Note: the PDK is modified. The flow below ran on IHP SG13G2 with a modified .lib file, in which the cells' delays, pin capacitances and power were randomly rescaled. The results are therefore not those of the original IHP SG13G2. The other PDK files (.lef, .gds, wire RC) are unchanged.

`src/rtl/id_ex_stage.sv`:
```
// id_ex_stage: ID/EX pipeline register with EX/MEM and MEM/WB forwarding and load-use detection
module id_ex_stage (
  input  logic        clk_i,
  input  logic        rst_i,
  input  logic        stall_i,
  input  logic        flush_i,
  input  logic        valid_i,
  input  logic [31:0] RSdata_i,
  input  logic [31:0] RTdata_i,
  input  logic [31:0] imm_i,
  input  logic [4:0]  RSaddr_i,
  input  logic [4:0]  RTaddr_i,
  input  logic [4:0]  RDaddr_i,
  input  logic [2:0]  ALUCtrl_i,
  input  logic        ALUSrc_i,
  input  logic        RegDst_i,
  input  logic        RegWrite_i,
  input  logic        MemRead_i,
  input  logic        MemWrite_i,
  input  logic        MemtoReg_i,
  input  logic        EXMEM_RegWrite_i,
  input  logic [4:0]  EXMEM_RDaddr_i,
  input  logic [31:0] EXMEM_data_i,
  input  logic        MEMWB_RegWrite_i,
  input  logic [4:0]  MEMWB_RDaddr_i,
  input  logic [31:0] MEMWB_data_i,
  output logic        valid_o,
  output logic [31:0] data1_o,
  output logic [31:0] data2_o,
  output logic [2:0]  ALUCtrl_o,
  output logic [31:0] store_data_o,
  output logic [4:0]  WBaddr_o,
  output logic        RegWrite_o,
  output logic        MemRead_o,
  output logic        MemWrite_o,
  output logic        MemtoReg_o,
  output logic        loaduse_o
);
  logic        valid_q, alu_src_q, reg_dst_q, reg_write_q, mem_read_q, mem_write_q, mem_to_reg_q;
  logic [31:0] rs_data_q, rt_data_q, imm_q;
  logic [4:0]  rs_q, rt_q, rd_q;
  logic [2:0]  alu_ctrl_q;
  logic [31:0] fwd_a, fwd_b;
  always_ff @(posedge clk_i) begin
    if (rst_i || flush_i) begin
      valid_q      <= 1'b0;
      alu_src_q    <= 1'b0;
      reg_dst_q    <= 1'b0;
      reg_write_q  <= 1'b0;
      mem_read_q   <= 1'b0;
      mem_write_q  <= 1'b0;
      mem_to_reg_q <= 1'b0;
      rs_data_q    <= '0;
      rt_data_q    <= '0;
      imm_q        <= '0;
      rs_q         <= '0;
      rt_q         <= '0;
      rd_q         <= '0;
      alu_ctrl_q   <= '0;
    end else if (!stall_i) begin
      valid_q      <= valid_i;
      alu_src_q    <= valid_i & ALUSrc_i;
      reg_dst_q    <= valid_i & RegDst_i;
      reg_write_q  <= valid_i & RegWrite_i;
      mem_read_q   <= valid_i & MemRead_i;
      mem_write_q  <= valid_i & MemWrite_i;
      mem_to_reg_q <= valid_i & MemtoReg_i;
      rs_data_q    <= RSdata_i;
      rt_data_q    <= RTdata_i;
      imm_q        <= imm_i;
      rs_q         <= RSaddr_i;
      rt_q         <= RTaddr_i;
      rd_q         <= RDaddr_i;
      alu_ctrl_q   <= ALUCtrl_i;
    end
  end
  always_comb begin
    fwd_a = (EXMEM_RegWrite_i && EXMEM_RDaddr_i != 5'd0 && EXMEM_RDaddr_i == rs_q) ? EXMEM_data_i :
            (MEMWB_RegWrite_i && MEMWB_RDaddr_i != 5'd0 && MEMWB_RDaddr_i == rs_q) ? MEMWB_data_i : rs_data_q;
    fwd_b = (EXMEM_RegWrite_i && EXMEM_RDaddr_i != 5'd0 && EXMEM_RDaddr_i == rt_q) ? EXMEM_data_i :
            (MEMWB_RegWrite_i && MEMWB_RDaddr_i != 5'd0 && MEMWB_RDaddr_i == rt_q) ? MEMWB_data_i : rt_data_q;
  end
  assign valid_o      = valid_q;
  assign data1_o      = fwd_a;
  assign data2_o      = alu_src_q ? imm_q : fwd_b;
  assign store_data_o = fwd_b;
  assign ALUCtrl_o    = alu_ctrl_q;
  assign WBaddr_o     = reg_dst_q ? rd_q : rt_q;
  assign RegWrite_o   = valid_q & reg_write_q;
  assign MemRead_o    = valid_q & mem_read_q;
  assign MemWrite_o   = valid_q & mem_write_q;
  assign MemtoReg_o   = valid_q & mem_to_reg_q;
  assign loaduse_o    = MemRead_o && WBaddr_o != 5'd0 && (WBaddr_o == RSaddr_i || WBaddr_o == RTaddr_i);
endmodule

```
`config.mk`:
```
export PLATFORM = ihp-sg13g2
export DESIGN_NAME = id_ex_stage
export DESIGN_NICKNAME = d
export VERILOG_FILES = /design/src/rtl/id_ex_stage.sv
export SDC_FILE = /design/constraint.sdc
export NUM_CORES = 1
export LEC_CHECK = 0
export ABC_AREA = 1
export BUFFER_PORTS_ARGS = -buffer_cell sg13g2_buf_4
export CAP_MARGIN = 10
export CORE_MARGIN = 20
export CORE_UTILIZATION = 40
export CTS_BUF_LIST = sg13g2_buf_2 sg13g2_buf_4 sg13g2_buf_8
export CTS_CLUSTER_DIAMETER = 120
export DETAILED_ROUTE_END_ITERATION = 8
export LIB_FILES = /design/modified/sg13g2_stdcell_typ_1p20V_25C.lib
export PLACE_DENSITY = 0.77
export SLEW_MARGIN = 5
export SYNTH_ARGS = -nofsm -noshare
export SYNTH_HDL_FRONTEND = slang
export SYNTH_SLANG_ARGS = --single-unit
```
`constraint.sdc`:
```
create_clock -name clk_i -period 2.1 [get_ports clk_i]
set_input_delay 0 -clock clk_i [delete_from_list [all_inputs] [get_ports clk_i]]
set_output_delay 0 -clock clk_i [all_outputs]
set_load 0.01 [all_outputs]
```
`ihp-sg13g2_excerpts/config.mk`:
```
# Excerpt of ihp-sg13g2/config.mk
# A value set with ?= is a default, which the design's own settings replace.
export DONT_USE_CELLS += \
sg13g2_lgcp_1 \
sg13g2_sighold \
sg13g2_slgcp_1 \
sg13g2_dfrbp_2
export IO_PLACER_V ?= Metal2
export IO_PLACER_H ?= Metal3
export MIN_ROUTING_LAYER    ?= Metal2
export MAX_ROUTING_LAYER    ?= Metal5
```
`ihp-sg13g2_excerpts/tech.lef`:
```
# Excerpt of ihp-sg13g2/lef/sg13g2_tech.lef
LAYER Metal1
  TYPE ROUTING ;
  DIRECTION HORIZONTAL ;
  PITCH 0.42 ;
  WIDTH 0.16 ;
END Metal1
LAYER Metal2
  TYPE ROUTING ;
  DIRECTION VERTICAL ;
  PITCH 0.48 ;
  WIDTH 0.20 ;
END Metal2
LAYER Metal3
  TYPE ROUTING ;
  DIRECTION HORIZONTAL ;
  PITCH 0.42 ;
  WIDTH 0.20 ;
END Metal3
LAYER Metal4
  TYPE ROUTING ;
  DIRECTION VERTICAL ;
  PITCH 0.48 ;
  WIDTH 0.20 ;
END Metal4
LAYER Metal5
  TYPE ROUTING ;
  DIRECTION HORIZONTAL ;
  PITCH 0.42 ;
  WIDTH 0.20 ;
END Metal5
# Excerpt of ihp-sg13g2/lef/sg13g2_stdcell.lef
SITE CoreSite
  CLASS CORE ;
  SIZE 0.48 BY 3.78 ;
END CoreSite
```
`ihp-sg13g2_excerpts/setRC.tcl`:
```
# Excerpt of ihp-sg13g2/setRC.tcl
# Resistance in kohm and capacitance in pF, per um of wire. Final timing uses extracted values instead.
set_layer_rc -layer Metal2 -resistance 2.53519E-03 -capacitance 1.69121E-04
set_layer_rc -layer Metal3 -resistance 1.54329E-03 -capacitance 1.82832E-04
set_layer_rc -layer Metal4 -resistance 6.31424E-04 -capacitance 1.66454E-04
set_layer_rc -layer Metal5 -resistance 6.84051E-04 -capacitance 8.57431E-05
set_wire_rc -signal -resistance 2.07259E-03 -capacitance 1.73072E-04
set_wire_rc -clock -resistance 2.48603E-03 -capacitance 1.44812E-04
```
`ihp-sg13g2_excerpts/modified/cells.lib`:
```
/* modified .lib (not the original values) */
/* An excerpt, not the whole library; the values are the modified ones that the flow read. It holds,
   for a selection of cell families, the type with the most instances after synthesis of the first
   run. Some cells of the worst setup path after synthesis of the first run are included. Delay
   tables are given for some arcs of that path, cut to the rows and columns near its slews and
   loads. Of an arc's conditions, only those that set its delay on the path are kept. The other
   tables are samples, cut to their first index points. Everything else is left out. */
/* /design/modified/sg13g2_stdcell_typ_1p20V_25C.lib (modified) */
library (sg13g2_stdcell_typ_1p20V_25C) {
  delay_model : table_lookup;
  capacitive_load_unit (1,pf);
  leakage_power_unit : "1pW";
  time_unit : "1ns";
  voltage_unit : "1V";
  nom_voltage : 1.2;
  power_lut_template (POWER_7x7ds1) {
    variable_1 : input_transition_time;
    variable_2 : total_output_net_capacitance;
  }
  lu_table_template (TIMING_DELAY_7x7ds1) {
    variable_1 : input_net_transition;
    variable_2 : total_output_net_capacitance;
  }
  power_lut_template (passive_POWER_7x1ds1) {
    variable_1 : input_transition_time;
  }
  cell (sg13g2_a22oi_1) {
    area : 10.8486;
    cell_leakage_power : 109.703;
    pin (Y) {
      direction : "output";
      function : "!((A1*A2)+(B1*B2))";
      timing () {
        related_pin : "A1";
        timing_sense : negative_unate;
        timing_type : combinational;
        cell_rise (TIMING_DELAY_7x7ds1) {
          index_1 ("0.0186, 0.0966");
          index_2 ("0.001, 0.0234, 0.039");
          values ( \
            "0.05029, 0.172562, 0.256439", \
            "0.076286, 0.203536, 0.287761" \
          );
        }
      }
    }
    pin (A1) {
      direction : "input";
      capacitance : 0.0033519;
    }
    pin (A2) {
      direction : "input";
      capacitance : 0.00334335;
    }
    pin (B1) {
      direction : "input";
      capacitance : 0.0032809;
    }
    pin (B2) {
      direction : "input";
      capacitance : 0.00325662;
    }
  }
  cell (sg13g2_and2_1) {
    area : 9.072;
    cell_leakage_power : 149.995;
    pin (X) {
      direction : "output";
      function : "(A*B)";
      timing () {
        related_pin : "A";
        timing_sense : positive_unate;
        timing_type : combinational;
        cell_rise (TIMING_DELAY_7x7ds1) {
          index_1 ("0.0186, 0.0966");
          index_2 ("0.001, 0.0234, 0.039");
          values ( \
            "0.0477342, 0.097259, 0.128725", \
            "0.0709108, 0.121136, 0.152548" \
          );
        }
      }
      internal_power () {
        related_pin : "B";
        rise_power (POWER_7x7ds1) {
          index_1 ("0.0186, 0.0966, 0.174");
          index_2 ("0.001, 0.0234, 0.039");
          values ( \
            "0.00659541, 0.00693511, 0.00693709", \
            "0.00638733, 0.00669142, 0.00677273", \
            "0.00634943, 0.00660291, 0.00663225" \
          );
        }
      }
    }
    pin (A) {
      direction : "input";
      capacitance : 0.00249171;
    }
    pin (B) {
      direction : "input";
      capacitance : 0.0024854;
    }
  }
  cell (sg13g2_buf_1) {
    area : 7.2576;
    cell_leakage_power : 66.1902;
    pin (X) {
      direction : "output";
      function : "A";
    }
    pin (A) {
      direction : "input";
      capacitance : 0.00233129;
    }
  }
  cell (sg13g2_buf_8) {
    area : 23.5872;
    pin (X) {
      direction : "output";
      function : "A";
      timing () {
        related_pin : "A";
        timing_sense : positive_unate;
        timing_type : combinational;
        cell_rise (TIMING_DELAY_7x7ds1) {
          index_1 ("0.0966, 0.174");
          index_2 ("0.001, 0.1872, 0.312");
          values ( \
            "0.108667, 0.194526, 0.245239", \
            "0.1372, 0.225337, 0.275941" \
          );
        }
      }
    }
    pin (A) {
      direction : "input";
      capacitance : 0.00882275;
    }
  }
  cell (sg13g2_dfrbpq_1) {
    area : 48.9888;
    cell_leakage_power : 653.46;
    pin (Q) {
      direction : "output";
      function : "IQ";
      timing () {
        related_pin : "CLK";
        timing_sense : non_unate;
        timing_type : rising_edge;
        cell_fall (TIMING_DELAY_7x7ds1) {
          index_1 ("0.0186, 0.0966");
          index_2 ("0.001, 0.0234");
          values ( \
            "0.200571, 0.271853", \
            "0.249462, 0.320909" \
          );
        }
      }
    }
    pin (CLK) {
      direction : "input";
      capacitance : 0.0034621;
      internal_power () {
        rise_power (passive_POWER_7x1ds1) {
          index_1 ("0.0186, 0.0966, 0.174");
          values ( \
            "0.00806416, 0.00778216, 0.00780144" \
          );
        }
      }
    }
    pin (D) {
      direction : "input";
      capacitance : 0.00177452;
    }
    pin (RESET_B) {
      direction : "input";
      capacitance : 0.00635832;
    }
    ff (IQ,IQN) {
      clear : "RESET_B'";
      clocked_on : "CLK";
      next_state : "D";
    }
  }
  cell (sg13g2_inv_1) {
    area : 5.4432;
    cell_leakage_power : 52.9227;
    pin (Y) {
      direction : "output";
      function : "!(A)";
      timing () {
        related_pin : "A";
        timing_sense : negative_unate;
        timing_type : combinational;
        cell_rise (TIMING_DELAY_7x7ds1) {
          index_1 ("0.0186, 0.0966");
          index_2 ("0.001, 0.0234");
          values ( \
            "0.0255002, 0.105272", \
            "0.0493934, 0.15795" \
          );
        }
      }
    }
    pin (A) {
      direction : "input";
      capacitance : 0.00387106;
    }
  }
  cell (sg13g2_mux2_1) {
    area : 18.144;
    cell_leakage_power : 325.167;
    pin (X) {
      direction : "output";
      function : "(!S*A0)+(S*A1)";
      timing () {
        related_pin : "A0";
        timing_sense : positive_unate;
        timing_type : combinational;
        cell_rise (TIMING_DELAY_7x7ds1) {
          index_1 ("0.0186, 0.0966");
          index_2 ("0.001, 0.0234");
          values ( \
            "0.0575442, 0.108982", \
            "0.0834113, 0.135091" \
          );
        }
      }
    }
    pin (A0) {
      direction : "input";
      capacitance : 0.00261372;
    }
    pin (A1) {
      direction : "input";
      capacitance : 0.00271153;
    }
    pin (S) {
      direction : "input";
      capacitance : 0.00474729;
    }
  }
  cell (sg13g2_nand2_1) {
    area : 7.2576;
    pin (Y) {
      direction : "output";
      function : "!(A*B)";
      timing () {
        related_pin : "B";
        timing_sense : negative_unate;
        timing_type : combinational;
        cell_fall (TIMING_DELAY_7x7ds1) {
          index_1 ("0.0186, 0.0966, 0.174");
          index_2 ("0.001, 0.0234");
          values ( \
            "0.0413719, 0.151247", \
            "0.0704394, 0.194771", \
            "0.087286, 0.231704" \
          );
        }
      }
    }
    pin (A) {
      direction : "input";
      capacitance : 0.00300137;
    }
    pin (B) {
      direction : "input";
      capacitance : 0.00309724;
    }
  }
  cell (sg13g2_nand2b_1) {
    area : 9.072;
    cell_leakage_power : 90.0326;
    pin (Y) {
      direction : "output";
      function : "!(!A_N*B)";
    }
    pin (A_N) {
      direction : "input";
      capacitance : 0.00233187;
    }
    pin (B) {
      direction : "input";
      capacitance : 0.00314638;
    }
  }
  cell (sg13g2_nor2_1) {
    area : 7.2576;
    cell_leakage_power : 88.7281;
    pin (Y) {
      direction : "output";
      function : "!(A+B)";
      internal_power () {
        related_pin : "B";
        rise_power (POWER_7x7ds1) {
          index_1 ("0.0186, 0.0966, 0.174");
          index_2 ("0.001, 0.0234");
          values ( \
            "0.00197527, 0.00234472", \
            "0.0019015, 0.00212074", \
            "0.00203776, 0.00210118" \
          );
        }
      }
    }
    pin (A) {
      direction : "input";
      capacitance : 0.00334475;
    }
    pin (B) {
      direction : "input";
      capacitance : 0.00321097;
    }
  }
  cell (sg13g2_nor2_2) {
    area : 10.8864;
    pin (Y) {
      direction : "output";
      function : "!(A+B)";
      timing () {
        related_pin : "A";
        timing_sense : negative_unate;
        timing_type : combinational;
        cell_rise (TIMING_DELAY_7x7ds1) {
          index_1 ("0.0186, 0.0966");
          index_2 ("0.001, 0.0234, 0.039");
          values ( \
            "0.0315157, 0.0849624, 0.121248", \
            "0.0501825, 0.109518, 0.146441" \
          );
        }
      }
    }
    pin (A) {
      direction : "input";
      capacitance : 0.00638365;
    }
    pin (B) {
      direction : "input";
      capacitance : 0.00616475;
    }
  }
  cell (sg13g2_nor3_1) {
    area : 9.072;
    pin (Y) {
      direction : "output";
      function : "!(A+B+C)";
      timing () {
        related_pin : "C";
        timing_sense : negative_unate;
        timing_type : combinational;
        cell_fall (TIMING_DELAY_7x7ds1) {
          index_1 ("0.0186, 0.0966");
          index_2 ("0.001, 0.0234");
          values ( \
            "0.0190913, 0.0586456", \
            "0.0379387, 0.0955544" \
          );
        }
      }
    }
    pin (A) {
      direction : "input";
      capacitance : 0.00331208;
    }
    pin (B) {
      direction : "input";
      capacitance : 0.00332449;
    }
    pin (C) {
      direction : "input";
      capacitance : 0.00318864;
    }
  }
  cell (sg13g2_or2_1) {
    area : 9.072;
    cell_leakage_power : 103.406;
    pin (X) {
      direction : "output";
      function : "(A+B)";
      timing () {
        related_pin : "A";
        timing_sense : positive_unate;
        timing_type : combinational;
        cell_rise (TIMING_DELAY_7x7ds1) {
          index_1 ("0.0186, 0.0966, 0.174");
          index_2 ("0.001, 0.0234");
          values ( \
            "0.0597487, 0.129681", \
            "0.0991422, 0.16963", \
            "0.124547, 0.195956" \
          );
        }
      }
    }
    pin (A) {
      direction : "input";
      capacitance : 0.00286375;
    }
    pin (B) {
      direction : "input";
      capacitance : 0.00266466;
    }
  }
  cell (sg13g2_tiehi) {
    area : 7.2576;
    cell_leakage_power : 66.1954;
    pin (L_HI) {
      direction : "output";
      function : "1";
    }
  }
  cell (sg13g2_xor2_1) {
    area : 14.5152;
    cell_leakage_power : 177.424;
    pin (X) {
      direction : "output";
      function : "(A^B)";
      timing () {
        related_pin : "A";
        timing_sense : positive_unate;
        timing_type : combinational;
        when : "!B";
        cell_fall (TIMING_DELAY_7x7ds1) {
          index_1 ("0.0186, 0.0966, 0.174");
          index_2 ("0.001, 0.0234");
          values ( \
            "0.0972992, 0.165601", \
            "0.129406, 0.198833", \
            "0.150986, 0.222336" \
          );
        }
      }
    }
    pin (A) {
      direction : "input";
      capacitance : 0.00660706;
    }
    pin (B) {
      direction : "input";
      capacitance : 0.00590595;
    }
  }
}
```
Results with the modified .lib:
# --- Yosys cells after proc, flatten, opt, wreduce, memory -nomap -nowiden ---
# Cells that the tools add are included.
word_totals:
  word_cells: 49
  input_bits: 201
  out_inout_bits: 110
  regBits: 121
op_classes:
  reduce_logical: 13
  muxes: 6
  n_eq_ne: 6
  bitwise: 10
op_table:
  columns: ["operator", "n"]
  rows:
  - ["$mux 32", 5]
  - ["$eq 5x5->1", 6]
  - ["$reduce_bool 5->1", 3]
  - ["$and 1x1->1", 10]
  - ["$logic_and 1x1->1", 8]
  - ["$mux 5", 1]
  - ["$logic_or 1x1->1", 2]

# --- Longest topological paths before layout ---
# Gate-level depths: netlist of the first run.
logic_depth:
  word_depth: 6
  mapped_depth: 11

# --- Worst setup path before layout of the first run ---
# No wires, ideal clock.
synth_path:
  kind: "reg-to-output"
  from: "register rt_q[4]"
  to: "output data2_o[27]"
  path_stages_with_launch: 11
  arrival_time_ps: 1060
  n_path_buf: 2
  path_slack_ps: 1040
  path_cell_list: "dfrbpq_1 xor2_1 nor2_2 nand2_1 buf_4 nor2_2 buf_8 nor2_1 nor3_2 nor3_1 nor2b_1"
synth_via:
  elab_chain_cells: 5
  elab_cells_between_ends: 7
  cone_classes: "eq/ne (2); mux (3); reduce/logical (2)"
synth_lines:
  columns: ["item", "line_no", "text"]
  rows:
  - ["start, declared", "41", "logic [4:0] rs_q, rt_q, rd_q;"]
  - ["start signal, assigned", "72", "rt_q <= RTaddr_i;"]
  - ["$eq 5x5->1", "81", "(MEMWB_RegWrite_i && MEMWB_RDaddr_i != 5'd0 && MEMWB_RDaddr_i == rt_q) ? MEMWB_data_i : rt_data_q;"]
  - ["$logic_and 1x1->1", "81", null]
  - ["$mux 32", "81", null]
  - ["$mux 32 *", "80", "fwd_b = (EXMEM_RegWrite_i && EXMEM_RDaddr_i != 5'd0 && EXMEM_RDaddr_i == rt_q) ? EXMEM_data_i :"]
  - ["$mux 32 *", "85", "assign data2_o = alu_src_q ? imm_q : fwd_b;"]
  - ["end, declared", "29", "output logic [31:0] data2_o,"]
# Mark *: on every way between the ends. The rest lies on a longest branch, timed or not.

# --- Worst setup path in the final report of the first run ---
layout_path:
  from: "register rs_q[1]"
  to: "output data1_o[27]"
layout_via:
  elab_chain_cells: 4
  elab_cells_between_ends: 6
  cone_classes: "eq/ne (2); mux (2); reduce/logical (2)"
layout_lines:
  columns: ["item", "line_no", "text"]
  rows:
  - ["start, declared", "41", null]
  - ["start signal, assigned", "71", "rs_q <= RSaddr_i;"]
  - ["$eq 5x5->1", "79", "(MEMWB_RegWrite_i && MEMWB_RDaddr_i != 5'd0 && MEMWB_RDaddr_i == rs_q) ? MEMWB_data_i : rs_data_q;"]
  - ["$logic_and 1x1->1", "79", null]
  - ["$mux 32", "79", null]
  - ["$mux 32 *", "78", "fwd_a = (EXMEM_RegWrite_i && EXMEM_RDaddr_i != 5'd0 && EXMEM_RDaddr_i == rs_q) ? EXMEM_data_i :"]
  - ["end, declared", "28", "output logic [31:0] data1_o,"]
# Marked as above.

# --- Use of the excerpt's cells after synthesis of the first run ---
synth_cells_by_type:
  columns: ["lib_cell", "n", "total_area_um2"]
  rows:
  - ["nor2_1", 312, 2264.4]
  - ["nor3_1", 219, 1986.8]
  - ["dfrbpq_1", 121, 5927.6]
  - ["and2_1", 72, 653.2]
  - ["buf_1", 39, 283.0]
  - ["nand2b_1", 33, 299.4]
  - ["or2_1", 32, 290.3]
  - ["xor2_1", 18, 261.3]
  - ["nor2_2", 11, 119.8]
  - ["inv_1", 11, 59.9]
  - ["a22oi_1", 9, 97.6]
  - ["nand2_1", 7, 50.8]
  - ["buf_8", 5, 117.9]
  - ["mux2_1", 3, 54.4]
  - ["tiehi", 1, 7.3]
  - ["other types (10)", 179, 1945.0]
  - ["total", 1072, 14418.7]

# --- Cell delays on the worst setup path before layout of the first run ---
# No wires, ideal clock.
synth_path_start:
  kind: "reg-to-output"
  launch_clock_arrival_ns: 0.0000
synth_arcs:
  columns: ["lib_cell", "pins", "edges", "input_transition_ns", "fanout", "output_load_pF", "arc_delay_ns", "t_out_ns"]
  rows:
  - ["dfrbpq_1", "CLK -> Q", "rise -> fall", 0.0000, 4, 0.0190, 0.2462, 0.2462]
  - ["xor2_1", "A -> X", "fall -> fall", 0.0859, 1, 0.0064, 0.1418, 0.3880]
  - ["nor2_2", "A -> Y", "fall -> rise", 0.0743, 1, 0.0032, 0.0506, 0.4386]
  - ["nand2_1", "B -> Y", "rise -> fall", 0.0334, 1, 0.0036, 0.0602, 0.4988]
  - ["buf_4", "A -> X", "fall -> fall", 0.0452, 6, 0.0202, 0.1027, 0.6015]
  - ["nor2_2", "B -> Y", "fall -> rise", 0.0361, 5, 0.0335, 0.1093, 0.7108]
  - ["buf_8", "A -> X", "rise -> rise", 0.1238, 10, 0.0602, 0.1463, 0.8570]
  - ["nor2_1", "B -> Y", "rise -> fall", 0.0545, 1, 0.0059, 0.0365, 0.8936]
  - ["nor3_2", "C -> Y", "fall -> rise", 0.0281, 2, 0.0060, 0.0575, 0.9510]
  - ["nor3_1", "C -> Y", "rise -> fall", 0.0610, 1, 0.0031, 0.0340, 0.9851]
  - ["nor2b_1", "A -> Y", "fall -> rise", 0.0318, 1, 0.0100, 0.0747, 1.0598]
synth_path_end:
  arrival_time_ns: 1.0598
  t_required_ns: 2.1000
  path_slack_ns: 1.0402

Results with the modified .lib:
==> results.py, run 1 <==
metrics = {
    "yosys": {
        "synth-main-ff-cell": "sg13g2_dfrbpq_1",
        "synth_area_um2": 14420,
        "syn_avg_cell_area_um2": 13.45,
        "synth_top_area_cells": "sg13g2_dfrbpq_1, sg13g2_nor2_1, sg13g2_nor3_1",
        "yosys.area.top_type": "sg13g2_dfrbpq_1",
        "synth_seq_area_share_pct": 41.11,
        "synth_top_cells_by_count": "sg13g2_nor2_1, sg13g2_nor3_1, sg13g2_dfrbpq_1, sg13g2_nor2b_1, sg13g2_and2_1",
        "synth_cell_types": 25,
        "synth_cells": 1072,
        "yosysTopAreaCellShare_pct": 41.11,
        "synthesis.yosys.warnings": 1,
        "ys_ff_latch": 121,
        "synth_most_common_cell": "sg13g2_nor2_1",
    },
    "critical_path": {
        "worst_setup_path_end_kind": "output pin",
        "crit_fanout": 8,
        "timing.critical_path.arrival_ns": 1.96,
        "path_class": "flip-flop to output pin",
        "crit_required_ns": 2.10,
        "worst_setup_start_kind": "flip-flop",
    },
    "die": {
        "tapcell.inserted": 0,
        "floorplan.die.width_um": 229.9,
        "y_dimension_of_the_die_um": 229.9,
        "initial_utilization_pct": 41.06,
        "design.die.area_um2": 52840,
        "floorplan.core_area_um2": 35120,
        "rows": 49,
        "top_level_pins": 311,
    },
    "finish": {
        "final_area_um2": 23160,
        "utilization_pct": 65.96,
        "layout-area-overhead-vs-synth_pct": 60.64,
        "final-instance-count-excl-fill": 1721,
        "nets": 1917,
        "share_of_final_layout_standard_cells_stronger_than_drive_strength_1_pct": 23.94,
        "insertedDiodeCount": 0,
    },
    "power_and_ir_drop": {
        "combPwrFrac_pct": 16.7,
        "power_frac_clock_pct": 37.3,
        "power.share.sequential_pct": 46.1,
        "p_int_uw": 3780,
        "switching_share_pct": 27.20,
        "peakVddDrop_uv": 4336,
        "power-per-cell-area_nw_per_um2": 224.2,
        "switching_power_uw": 1413,
        "p_leak_uw": 0.9800,
    },
    "timing": {
        "min_period_ns": 1.965,
        "final.period_utilization_pct": 93.56,
        "final.setup.tns_ns": 0,
        "worst_slew_pin_slew_ns": 0.3048,
        "drv_fanout": 1,
        "timing.fmax_ghz": 0.5089,
        "setup-violations-final": 0,
        "worst_clock_skew_ns": 0,
        "relSlewSlack_pct": 87.84,
        "grt_setup_unrepaired": "false",
        "postLayoutSetupSlackWorst_ns": 0.1351,
        "drv_slew": 0,
        "final_hold_viol_count": 0,
    },
    "route": {
        "firstDrtPassIters": 4,
        "num_vias": 9084,
        "drt_iter0_drc": 546,
        "wl_metal4_mm": 2.010,
        "detail-route-antenna-nets": 0,
        "wl_metal2_mm": 24.93,
        "dr_wl_metal3_mm": 20.88,
        "routed_via_density": 5.278,
        "final_routed_wirelength_mm": 47.82,
        "post-route-drc-count": 0,
        "detail_route.wl_per_cell_um": 27.78,
    },
    "place": {
        "post-dp-hpwl_mm": 38.15,
        "detailed_place.area_um2": 19850,
        "total_placed_cells_including_tap_cells": 1535,
        "finalWeightedCongestion": 0.6262,
        "pre_cts_slack_ns": 0.4233,
        "io_buffer_count": 310,
    },
    "global_route": {
        "first_pass_grt_wire_length_mm": 70.43,
        "grt_max_degree": 17,
        "antenna_found_initial": 0,
        "globalRouteTotalUtil_pct": 11.92,
        "remaining_global_route_overflow": 0,
        "first_global_vias": 9528,
    },
    "cts": {
        "clock_latency_ns": 0.36,
        "numCtsBuffers": 49,
        "clk_pin_slew_ns": 0.03,
        "clockRootBuffer": "sg13g2_buf_8",
        "cts_tree": "built",
        "clock_path_buffers": 3,
        "numClockSinks": 121,
        "cts_htree_levels": 5,
    },
    "job": {
        "cap_violations": 0,
    },
    "status": {
        "outcome": "finished with violations",
        "failed_checks": "fanout limit",
    },
    "hold_path": {
        "min-delay-path-class": "input port to flip-flop",
    },
}
-- layout by cell type (no fill, tap or decap), types with 3 or more instances in the layout --
master                instances
sg13g2_nor3_2                32
sg13g2_and2_1                72
sg13g2_or2_1                 32
sg13g2_a22oi_1                9
sg13g2_buf_8                 51
sg13g2_dlygate4sd3_1        128
sg13g2_nand2_1                6
sg13g2_nor2_2                11
sg13g2_inv_1                 18
sg13g2_a21oi_1                5
sg13g2_xor2_1                18
sg13g2_buf_4                310
sg13g2_nand2b_1              33
sg13g2_nor2_1               312
sg13g2_xnor2_1                3
sg13g2_nor2b_1               98
sg13g2_mux2_1                 3
sg13g2_tiehi                121
sg13g2_nor3_1               218
sg13g2_buf_2                  7
sg13g2_buf_1                108
sg13g2_dfrbpq_1             121
-- area by class of cell --
type / instances / area, um2
clock buffer: 49 / 1156
timing repair buffer: 555 / 7484
sequential: 121 / 5928
tie: 121 / 878.2
inverter: 11 / 59.88
multi-input combinational: 857 / 7619
fill: 1727 / 11960
clock inverter: 7 / 38.10
-- per-layer routing --
| layer | global-route usage, % | share of wire [%] |
|---|---|---|
| Metal2 | 29.80 | 52 |
| Metal3 | 18.43 | 44 |
| Metal4 | 0.7096 | 4.2 |
| Metal5 | 0 | 0 |
-- worst max-delay path, stage by stage, from the launching register on --
cell and delay, ns:
sg13g2_dfrbpq_1 0.29, sg13g2_xor2_1 0.15, sg13g2_nor2_1 0.09, sg13g2_nand2_1 0.08
sg13g2_nor2_1 0.25, sg13g2_buf_2 0.24, sg13g2_buf_1 0.20, sg13g2_nor2b_1 0.06
sg13g2_nor3_1 0.12, sg13g2_nor2_1 0.05, sg13g2_buf_4 0.09
-- path summary, 6_finish.rpt --
| check | from | endpoint | slack [ns] | cells after the start |
|---|---|---|---|---|
| setup / recovery | rs_q[1]$_SDFFE_PP0N_ | data1_o[27] | 0.14 | 10 |
| hold reg to reg | imm_q[7]$_SDFFE_PP0N_ | imm_q[7]$_SDFFE_PP0N_ | 0.35 | 2 |
| hold / removal | stall_i | rs_data_q[3]$_SDFFE_PP0N_ | 0.01 | 4 |
| setup reg to reg | alu_src_q$_SDFFE_PP0N_ | alu_src_q$_SDFFE_PP0N_ | 0.72 | 4 |
-- registers in the layout, indices dropped and copies added (netlist names), 3 cells and up --
signal     count
rs_data_q     32
ALUCtrl_o      3
rt_data_q     32
rt_q           5
rs_q           5
rd_q           5
imm_q         32
-- power by group through the flow --
stage          registers [uW]  logic [uW]  clock network (uW)
2_1_floorplan            2400         364                   0
3_3_place_gp             2410         729                   0
3_5_place_dp             2410         737                   0
4_1_cts                  2390         849                1950
5_1_grt                  2400         946                2070
6_report                 2390         865                1930
-- through the flow --
stage               hold WS, ns  total power [uW]
finish                 0.009800              5193
global route           0.008288              5416
CTS                    0.001740              5191
detailed placement       0.1877              3151
global placement         0.1860              3141
floorplan               0.07677              2765
-- kinds of logic after synthesis --
kind of cell	count (synthesis)	synth area share, %
AOI/OAI and AO/OA	14	0.9917
and+or+nand+nor	819	49.28
DFF	121	41.11
buffers and inverters	93	6.078
xor gates and xnor gates	21	2.114
muxes	3	0.3775
other	1	0.05033
-- repair_timing --
item	in CTS	in global routing
resized for setup	0	4
hold buffers	128	0
endpoints found under the hold margin	121	0
setup buffers	0	2
setup endpoints to repair	0	58
Note: power is estimated with default switching activity, not from simulation.
==> inputs of run 2 (changes only) <==
--- a/config.mk
+++ b/config.mk
@@ -8,9 +8,10 @@
 export ABC_AREA = 1
 export BUFFER_PORTS_ARGS = -buffer_cell sg13g2_buf_4
 export CAP_MARGIN = 10
+export CORE_ASPECT_RATIO = 1.4
 export CORE_MARGIN = 20
 export CORE_UTILIZATION = 40
-export CTS_BUF_LIST = sg13g2_buf_2 sg13g2_buf_4 sg13g2_buf_8
+export CTS_BUF_LIST = sg13g2_buf_4
 export CTS_CLUSTER_DIAMETER = 120
 export DETAILED_ROUTE_END_ITERATION = 8
 export LIB_FILES = /design/modified/sg13g2_stdcell_typ_1p20V_25C.lib
Results with the modified .lib:
==> results.py, run 2 (synthesis results as in run 1) <==
metrics = {
    "critical_path": {
        "path_class": "flip-flop to output pin",
        "worst_setup_start_kind": "flip-flop",
        "worst_setup_path_end_kind": "output pin",
        "crit_required_ns": 2.10,
        "crit_fanout": 7,
        "timing.reg2reg.setup_slack_ns": 0.88,
        "timing.critical_path.arrival_ns": 1.98,
    },
    "die": {
        "y_dimension_of_the_die_um": 264.6,
        "tapcell.inserted": 0,
        "initial_utilization_pct": 41.15,
        "design.die.area_um2": 53050,
        "floorplan.die.width_um": 200.5,
        "rows": 58,
        "floorplan.core_area_um2": 35040,
        "top_level_pins": 311,
    },
    "finish": {
        "layout-area-overhead-vs-synth_pct": 60.46,
        "reg_top3": "imm_q (32), rs_data_q (32), rt_data_q (32)",
        "share_of_final_layout_standard_cells_stronger_than_drive_strength_1_pct": 25.03,
        "layout.cells.most_common": "sg13g2_buf_4",
        "nets": 1938,
        "layout_common_cells": "sg13g2_buf_4, sg13g2_nor2_1, sg13g2_nor3_1",
        "final_area_um2": 23140,
        "insertedDiodeCount": 0,
    },
    "power_and_ir_drop": {
        "power-per-cell-area_nw_per_um2": 196.2,
        "combPwrFrac_pct": 19.7,
        "switching_share_pct": 27.86,
        "power.share.sequential_pct": 52.6,
        "p_leak_uw": 0.9797,
        "switching_power_uw": 1265,
        "peakVddDrop_uv": 2016,
        "p_int_uw": 3274,
        "power_frac_clock_pct": 27.7,
    },
    "cts": {
        "cts_tree": "built",
        "cts_htree_levels": 5,
        "clockRootBuffer": "sg13g2_buf_4",
        "numCtsBuffers": 49,
        "clock_path_buffers": 3,
        "cts.repair_timing.setup_buffer_count": 0,
        "numClockSinks": 121,
        "clk_pin_slew_ns": 0.05,
        "clock_latency_ns": 0.46,
    },
    "status": {
        "outcome": "finished with violations",
        "failed_checks": "fanout limit",
    },
    "global_route": {
        "first_global_vias": 9404,
        "grt_max_degree": 17,
        "remaining_global_route_overflow": 0,
        "antenna_found_initial": 0,
        "grt_util_metal4_pct": 0.4244,
        "globalRouteTotalUtil_pct": 12.24,
        "first_pass_grt_wire_length_mm": 72.01,
        "groute.layer.metal2.usage_pct": 33.05,
        "grtUsagemetal3_pct": 17.20,
        "grt_busiest_layer": "Metal2",
    },
    "timing": {
        "final.period_utilization_pct": 94.27,
        "worst_clock_skew_ns": 0,
        "min_period_ns": 1.980,
        "relSlewSlack_pct": 85.46,
        "worst_slew_pin_slew_ns": 0.3646,
        "final.setup.tns_ns": 0,
        "setup-violations-final": 0,
        "drv_fanout": 1,
        "final_hold_viol_count": 0,
        "timing.fmax_ghz": 0.5051,
        "drv_slew": 0,
    },
    "route": {
        "routed_via_density": 5.482,
        "detail_route.wl_per_cell_um": 28.43,
        "post-route-drc-count": 0,
        "num_vias": 9549,
        "final_routed_wirelength_mm": 49.52,
        "detail-route-antenna-nets": 0,
        "drt_iter0_drc": 648,
        "firstDrtPassIters": 5,
    },
    "place": {
        "post-dp-hpwl_mm": 38.86,
        "detailed_place.area_um2": 19840,
        "io_buffer_count": 310,
        "finalWeightedCongestion": 0.6089,
    },
    "job": {
        "cap_violations": 0,
    },
    "hold_path": {
        "min-delay-path-class": "input port to flip-flop",
    },
}
run 2: worst max-delay path, stage by stage, from the launching register on:
cell and delay (ns):
sg13g2_dfrbpq_1 0.30, sg13g2_xor2_1 0.15, sg13g2_nor3_1 0.09, sg13g2_nand2_1 0.12, sg13g2_nor2_2 0.13, sg13g2_buf_2 0.19
sg13g2_buf_1 0.19, sg13g2_nor2b_1 0.05, sg13g2_nor3_1 0.14, sg13g2_nor2_1 0.05, sg13g2_buf_4 0.10
run 2: worst paths after layout:
path,from,endpoint,depth (start not counted)
setup / recovery,rs_q[3]$_SDFFE_PP0N_,data1_o[8],10
hold reg to reg,imm_q[22]$_SDFFE_PP0N_,imm_q[22]$_SDFFE_PP0N_,2
setup reg to reg,reg_dst_q$_SDFFE_PP0N_,reg_dst_q$_SDFFE_PP0N_,3
hold / removal,stall_i,rs_data_q[19]$_SDFFE_PP0N_,5
run 2: power by group through the flow:
stage	clock, uW	combinational (uW)	sequential [uW]
global route	1390	975	2390
global placement	0	739	2410
floorplan	0	364	2400
detailed placement	0	749	2410
CTS	1270	873	2380
finish	1260	895	2390
run 2: final cells by class:
class	instances	area (um2)
clock buffer	49	711.2
clock inverter	7	38.10
fill	1687	11910
inverter	11	59.88
multi-input combinational	857	7640
sequential	121	5937
tie	121	878.2
timing repair buffer	576	7873
run 2: routing by layer:
layer   share of wire (%)  wire (um)
Metal2                 54      26760
Metal3                 41      20360
Metal4                4.8       2395
Metal5              0.012          6
run 2: stage by stage:
stage | worst slack, ns | util, % | total power [uW] | instances | hold slack [ns]
6_report | 0.1204 | 66.02 | 4540 | 1742 | 0.1139
5_1_grt | -0.008658 | 66.02 | 4759 | 1742 | 0.1071
4_1_cts | 0.009508 | 65.81 | 4530 | 1742 | 0.1010
3_5_place_dp | 0.4511 | 56.62 | 3163 | 1535 | 0.1866
3_3_place_gp | 0.5153 | 56.62 | 3152 | 1535 | 0.1856
2_1_floorplan | 1.040 | - | 2765 | 1192 | 0.07677
run 2: timing repair:
action                                 in CTS  in global routing
cloned                                      0                  0
pin swaps                                   0                  0
setup endpoints to repair                  14                 76
resized for setup                           3                 22
hold buffers                              151                  0
endpoints found under the hold margin     121                  0
==> inputs of run 3 (changes only) <==
--- a/config.mk
+++ b/config.mk
@@ -10,12 +10,13 @@
 export CAP_MARGIN = 10
 export CORE_ASPECT_RATIO = 1.4
 export CORE_MARGIN = 20
-export CORE_UTILIZATION = 40
+export CORE_UTILIZATION = 35
 export CTS_BUF_LIST = sg13g2_buf_4
 export CTS_CLUSTER_DIAMETER = 120
 export DETAILED_ROUTE_END_ITERATION = 8
 export LIB_FILES = /design/modified/sg13g2_stdcell_typ_1p20V_25C.lib
-export PLACE_DENSITY = 0.77
+export PLACE_DENSITY = 0.7
+export RECOVER_POWER = 25
 export SLEW_MARGIN = 5
 export SYNTH_ARGS = -nofsm -noshare
 export SYNTH_HDL_FRONTEND = slang
Results with the modified .lib:
==> results.py, run 3 (synthesis results as in run 1) <==
metrics = {
    "finish": {
        "layout.cells.most_common": "sg13g2_buf_4",
        "nets": 1942,
        "insertedDiodeCount": 0,
        "share_of_final_layout_standard_cells_stronger_than_drive_strength_1_pct": 24.51,
        "count_of_filler_cells_inserted_in_the_layout": 2229,
        "reg_top3": "imm_q (32), rs_data_q (32), rt_data_q (32)",
        "layout-area-overhead-vs-synth_pct": 60.30,
        "layout_common_cells": "sg13g2_buf_4, sg13g2_nor2_1, sg13g2_nor3_1",
        "final-instance-count-excl-fill": 1746,
        "multi_input_area_um2": 7673,
        "seq_area_um2": 5937,
    },
    "cts": {
        "numClockSinks": 121,
        "clockRootBuffer": "sg13g2_buf_4",
        "clock_path_buffers": 3,
        "cts_htree_levels": 5,
        "clk_pin_slew_ns": 0.05,
        "numCtsBuffers": 49,
        "clock_latency_ns": 0.46,
        "cts_tree": "built",
    },
    "timing": {
        "min_period_ns": 1.941,
        "worst_slew_pin_slew_ns": 0.3407,
        "grt_setup_unrepaired": "false",
        "relSlewSlack_pct": 86.41,
        "final.period_utilization_pct": 92.42,
        "drv_slew": 0,
        "setup-violations-final": 0,
        "final_hold_viol_count": 0,
        "final.setup.tns_ns": 0,
        "drv_fanout": 1,
        "timing.fmax_ghz": 0.5152,
        "finalHoldWorstSlack_ns": 0.1060,
        "worst_clock_skew_ns": 0,
    },
    "route": {
        "num_vias": 9257,
        "final_routed_wirelength_mm": 49.46,
        "detail-route-antenna-nets": 0,
        "post-route-drc-count": 0,
        "dr_wl_metal3_mm": 21.11,
        "wl_metal2_mm": 26.34,
        "wl_metal4_mm": 2.002,
        "routed_via_density": 5.302,
        "drt_iter0_drc": 430,
        "firstDrtPassIters": 5,
        "detail_route.wl_per_cell_um": 28.33,
    },
    "critical_path": {
        "cp_cell_instances": "xor2_1 > nor2_2 > nand2_2 > buf_1 > buf_1 > nor3_1 > nor3_2 > nor3_1 > nor2b_1 > buf_4",
        "worst_setup_path_end_kind": "output pin",
        "worstPathBufferInverterCount": 3,
        "timing.reg2reg.setup_slack_ns": 0.86,
        "cpPeakStageDelay_ns": 0.28,
        "crit_fanout": 8,
        "timing.critical_path.arrival_ns": 1.94,
        "worstRegToRegCells": 3,
        "cp_top_family": "simple AND/OR/NAND/NOR gates",
        "worst_setup_start_kind": "flip-flop",
        "timing.critical_path.depth": 10,
        "path_class": "flip-flop to output pin",
        "crit_required_ns": 2.10,
        "cp_slowest_cell": "sg13g2_dfrbpq_2",
    },
    "hold_path": {
        "min-delay-path-class": "input port to flip-flop",
        "worstHoldPathCells": 5,
    },
    "place": {
        "finalWeightedCongestion": 0.6554,
        "post-dp-hpwl_mm": 40.33,
        "io_buffer_count": 310,
        "total_placed_cells_including_tap_cells": 1543,
    },
    "die": {
        "design.die.area_um2": 59260,
        "tapcell.inserted": 0,
        "initial_utilization_pct": 35.90,
        "floorplan.die.width_um": 211.5,
        "y_dimension_of_the_die_um": 280.2,
        "top_level_pins": 311,
        "floorplan.core_area_um2": 40160,
        "rows": 62,
    },
    "power_and_ir_drop": {
        "switching_share_pct": 27.77,
        "peakVddDrop_uv": 3692,
        "switching_power_uw": 1258,
        "p_leak_uw": 1.313,
        "p_int_uw": 3270,
        "power_frac_clock_pct": 27.7,
        "combPwrFrac_pct": 19.6,
        "power-per-cell-area_nw_per_um2": 196.0,
        "power.share.sequential_pct": 52.7,
    },
    "global_route": {
        "first_pass_grt_wire_length_mm": 72.07,
        "first_global_vias": 9540,
        "remaining_global_route_overflow": 0,
        "grt_max_degree": 17,
        "antenna_found_initial": 0,
        "globalRouteTotalUtil_pct": 11.01,
    },
    "status": {
        "failed_checks": "fanout limit",
        "outcome": "finished with violations",
    },
    "job": {
        "cap_violations": 0,
    },
}
run 3: cell types whose count changed in the layout (fill, tap and decap cells not counted):
cell	before	now
sg13g2_nand2_2	0	1
sg13g2_buf_1	90	114
sg13g2_nor3_2	35	39
sg13g2_nor3_1	215	211
sg13g2_buf_4	364	351
sg13g2_dlygate4sd3_1	151	144
sg13g2_buf_2	20	15
sg13g2_buf_8	0	5
sg13g2_nand2_1	7	6
run 3: layer usage:
metal	global-route usage (%)	share of wire [%]
Metal5	0	0.0081
Metal4	0.7549	4.0
Metal3	16.22	43
Metal2	28.63	53
run 3: final timing paths:
| check | startpoint | end |
|---|---|---|
| worst max register to register | alu_src_q$_SDFFE_PP0N_ | alu_src_q$_SDFFE_PP0N_ |
| worst min register to register | imm_q[16]$_SDFFE_PP0N_ | imm_q[16]$_SDFFE_PP0N_ |
| worst min-delay path | flush_i | rs_data_q[30]$_SDFFE_PP0N_ |
| worst max-delay path | rt_q[3]$_SDFFE_PP0N_ | data2_o[26] |
run 3: final cells by class:
class	count	share of cell area (%)
Clock buffer	49	3.077
Clock inverter	7	0.1648
Inverter	11	0.2590
Multi-Input combinational cell	857	33.20
Sequential cell	121	25.68
Tie cell	121	3.799
Timing Repair Buffer	580	33.82
run 3: stage by stage:
stage / worst slack, ns / utilization (%) / power [uW] / instance area [um2]
floorplan: 1.040 / - / 2765 / 15290
global placement: 0.4794 / 49.64 / 3164 / 19930
detailed placement: 0.4602 / 49.64 / 3173 / 19930
CTS: 0.02411 / 57.36 / 4541 / 23030
global route: 0.002566 / 57.55 / 4763 / 23110
finish: 0.1592 / 57.55 / 4529 / 23110
run 3: power by group through the flow:
stage	combinational (uW)	sequential (uW)	clock (uW)
detailed placement	757	2420	0
floorplan	364	2400	0
CTS	875	2380	1280
finish	888	2390	1260
global route	973	2390	1400
global placement	750	2410	0
run 3: tightest hold or removal path: cells and delay by family:
| kind | cells | cell delay (ns) |
|---|---|---|
| buffers and inverters | 3 | 0.45 |
| AND/OR/NAND/NOR | 2 | 0.08 |
run 3: repair_timing:
item	4_1_cts	5_1_grt
setup endpoints to repair	20	51
hold buffers	143	1
setup buffers	0	3
cloned	0	0
resized for setup	4	21
pin swaps	0	2
hold endpoints to repair	121	1
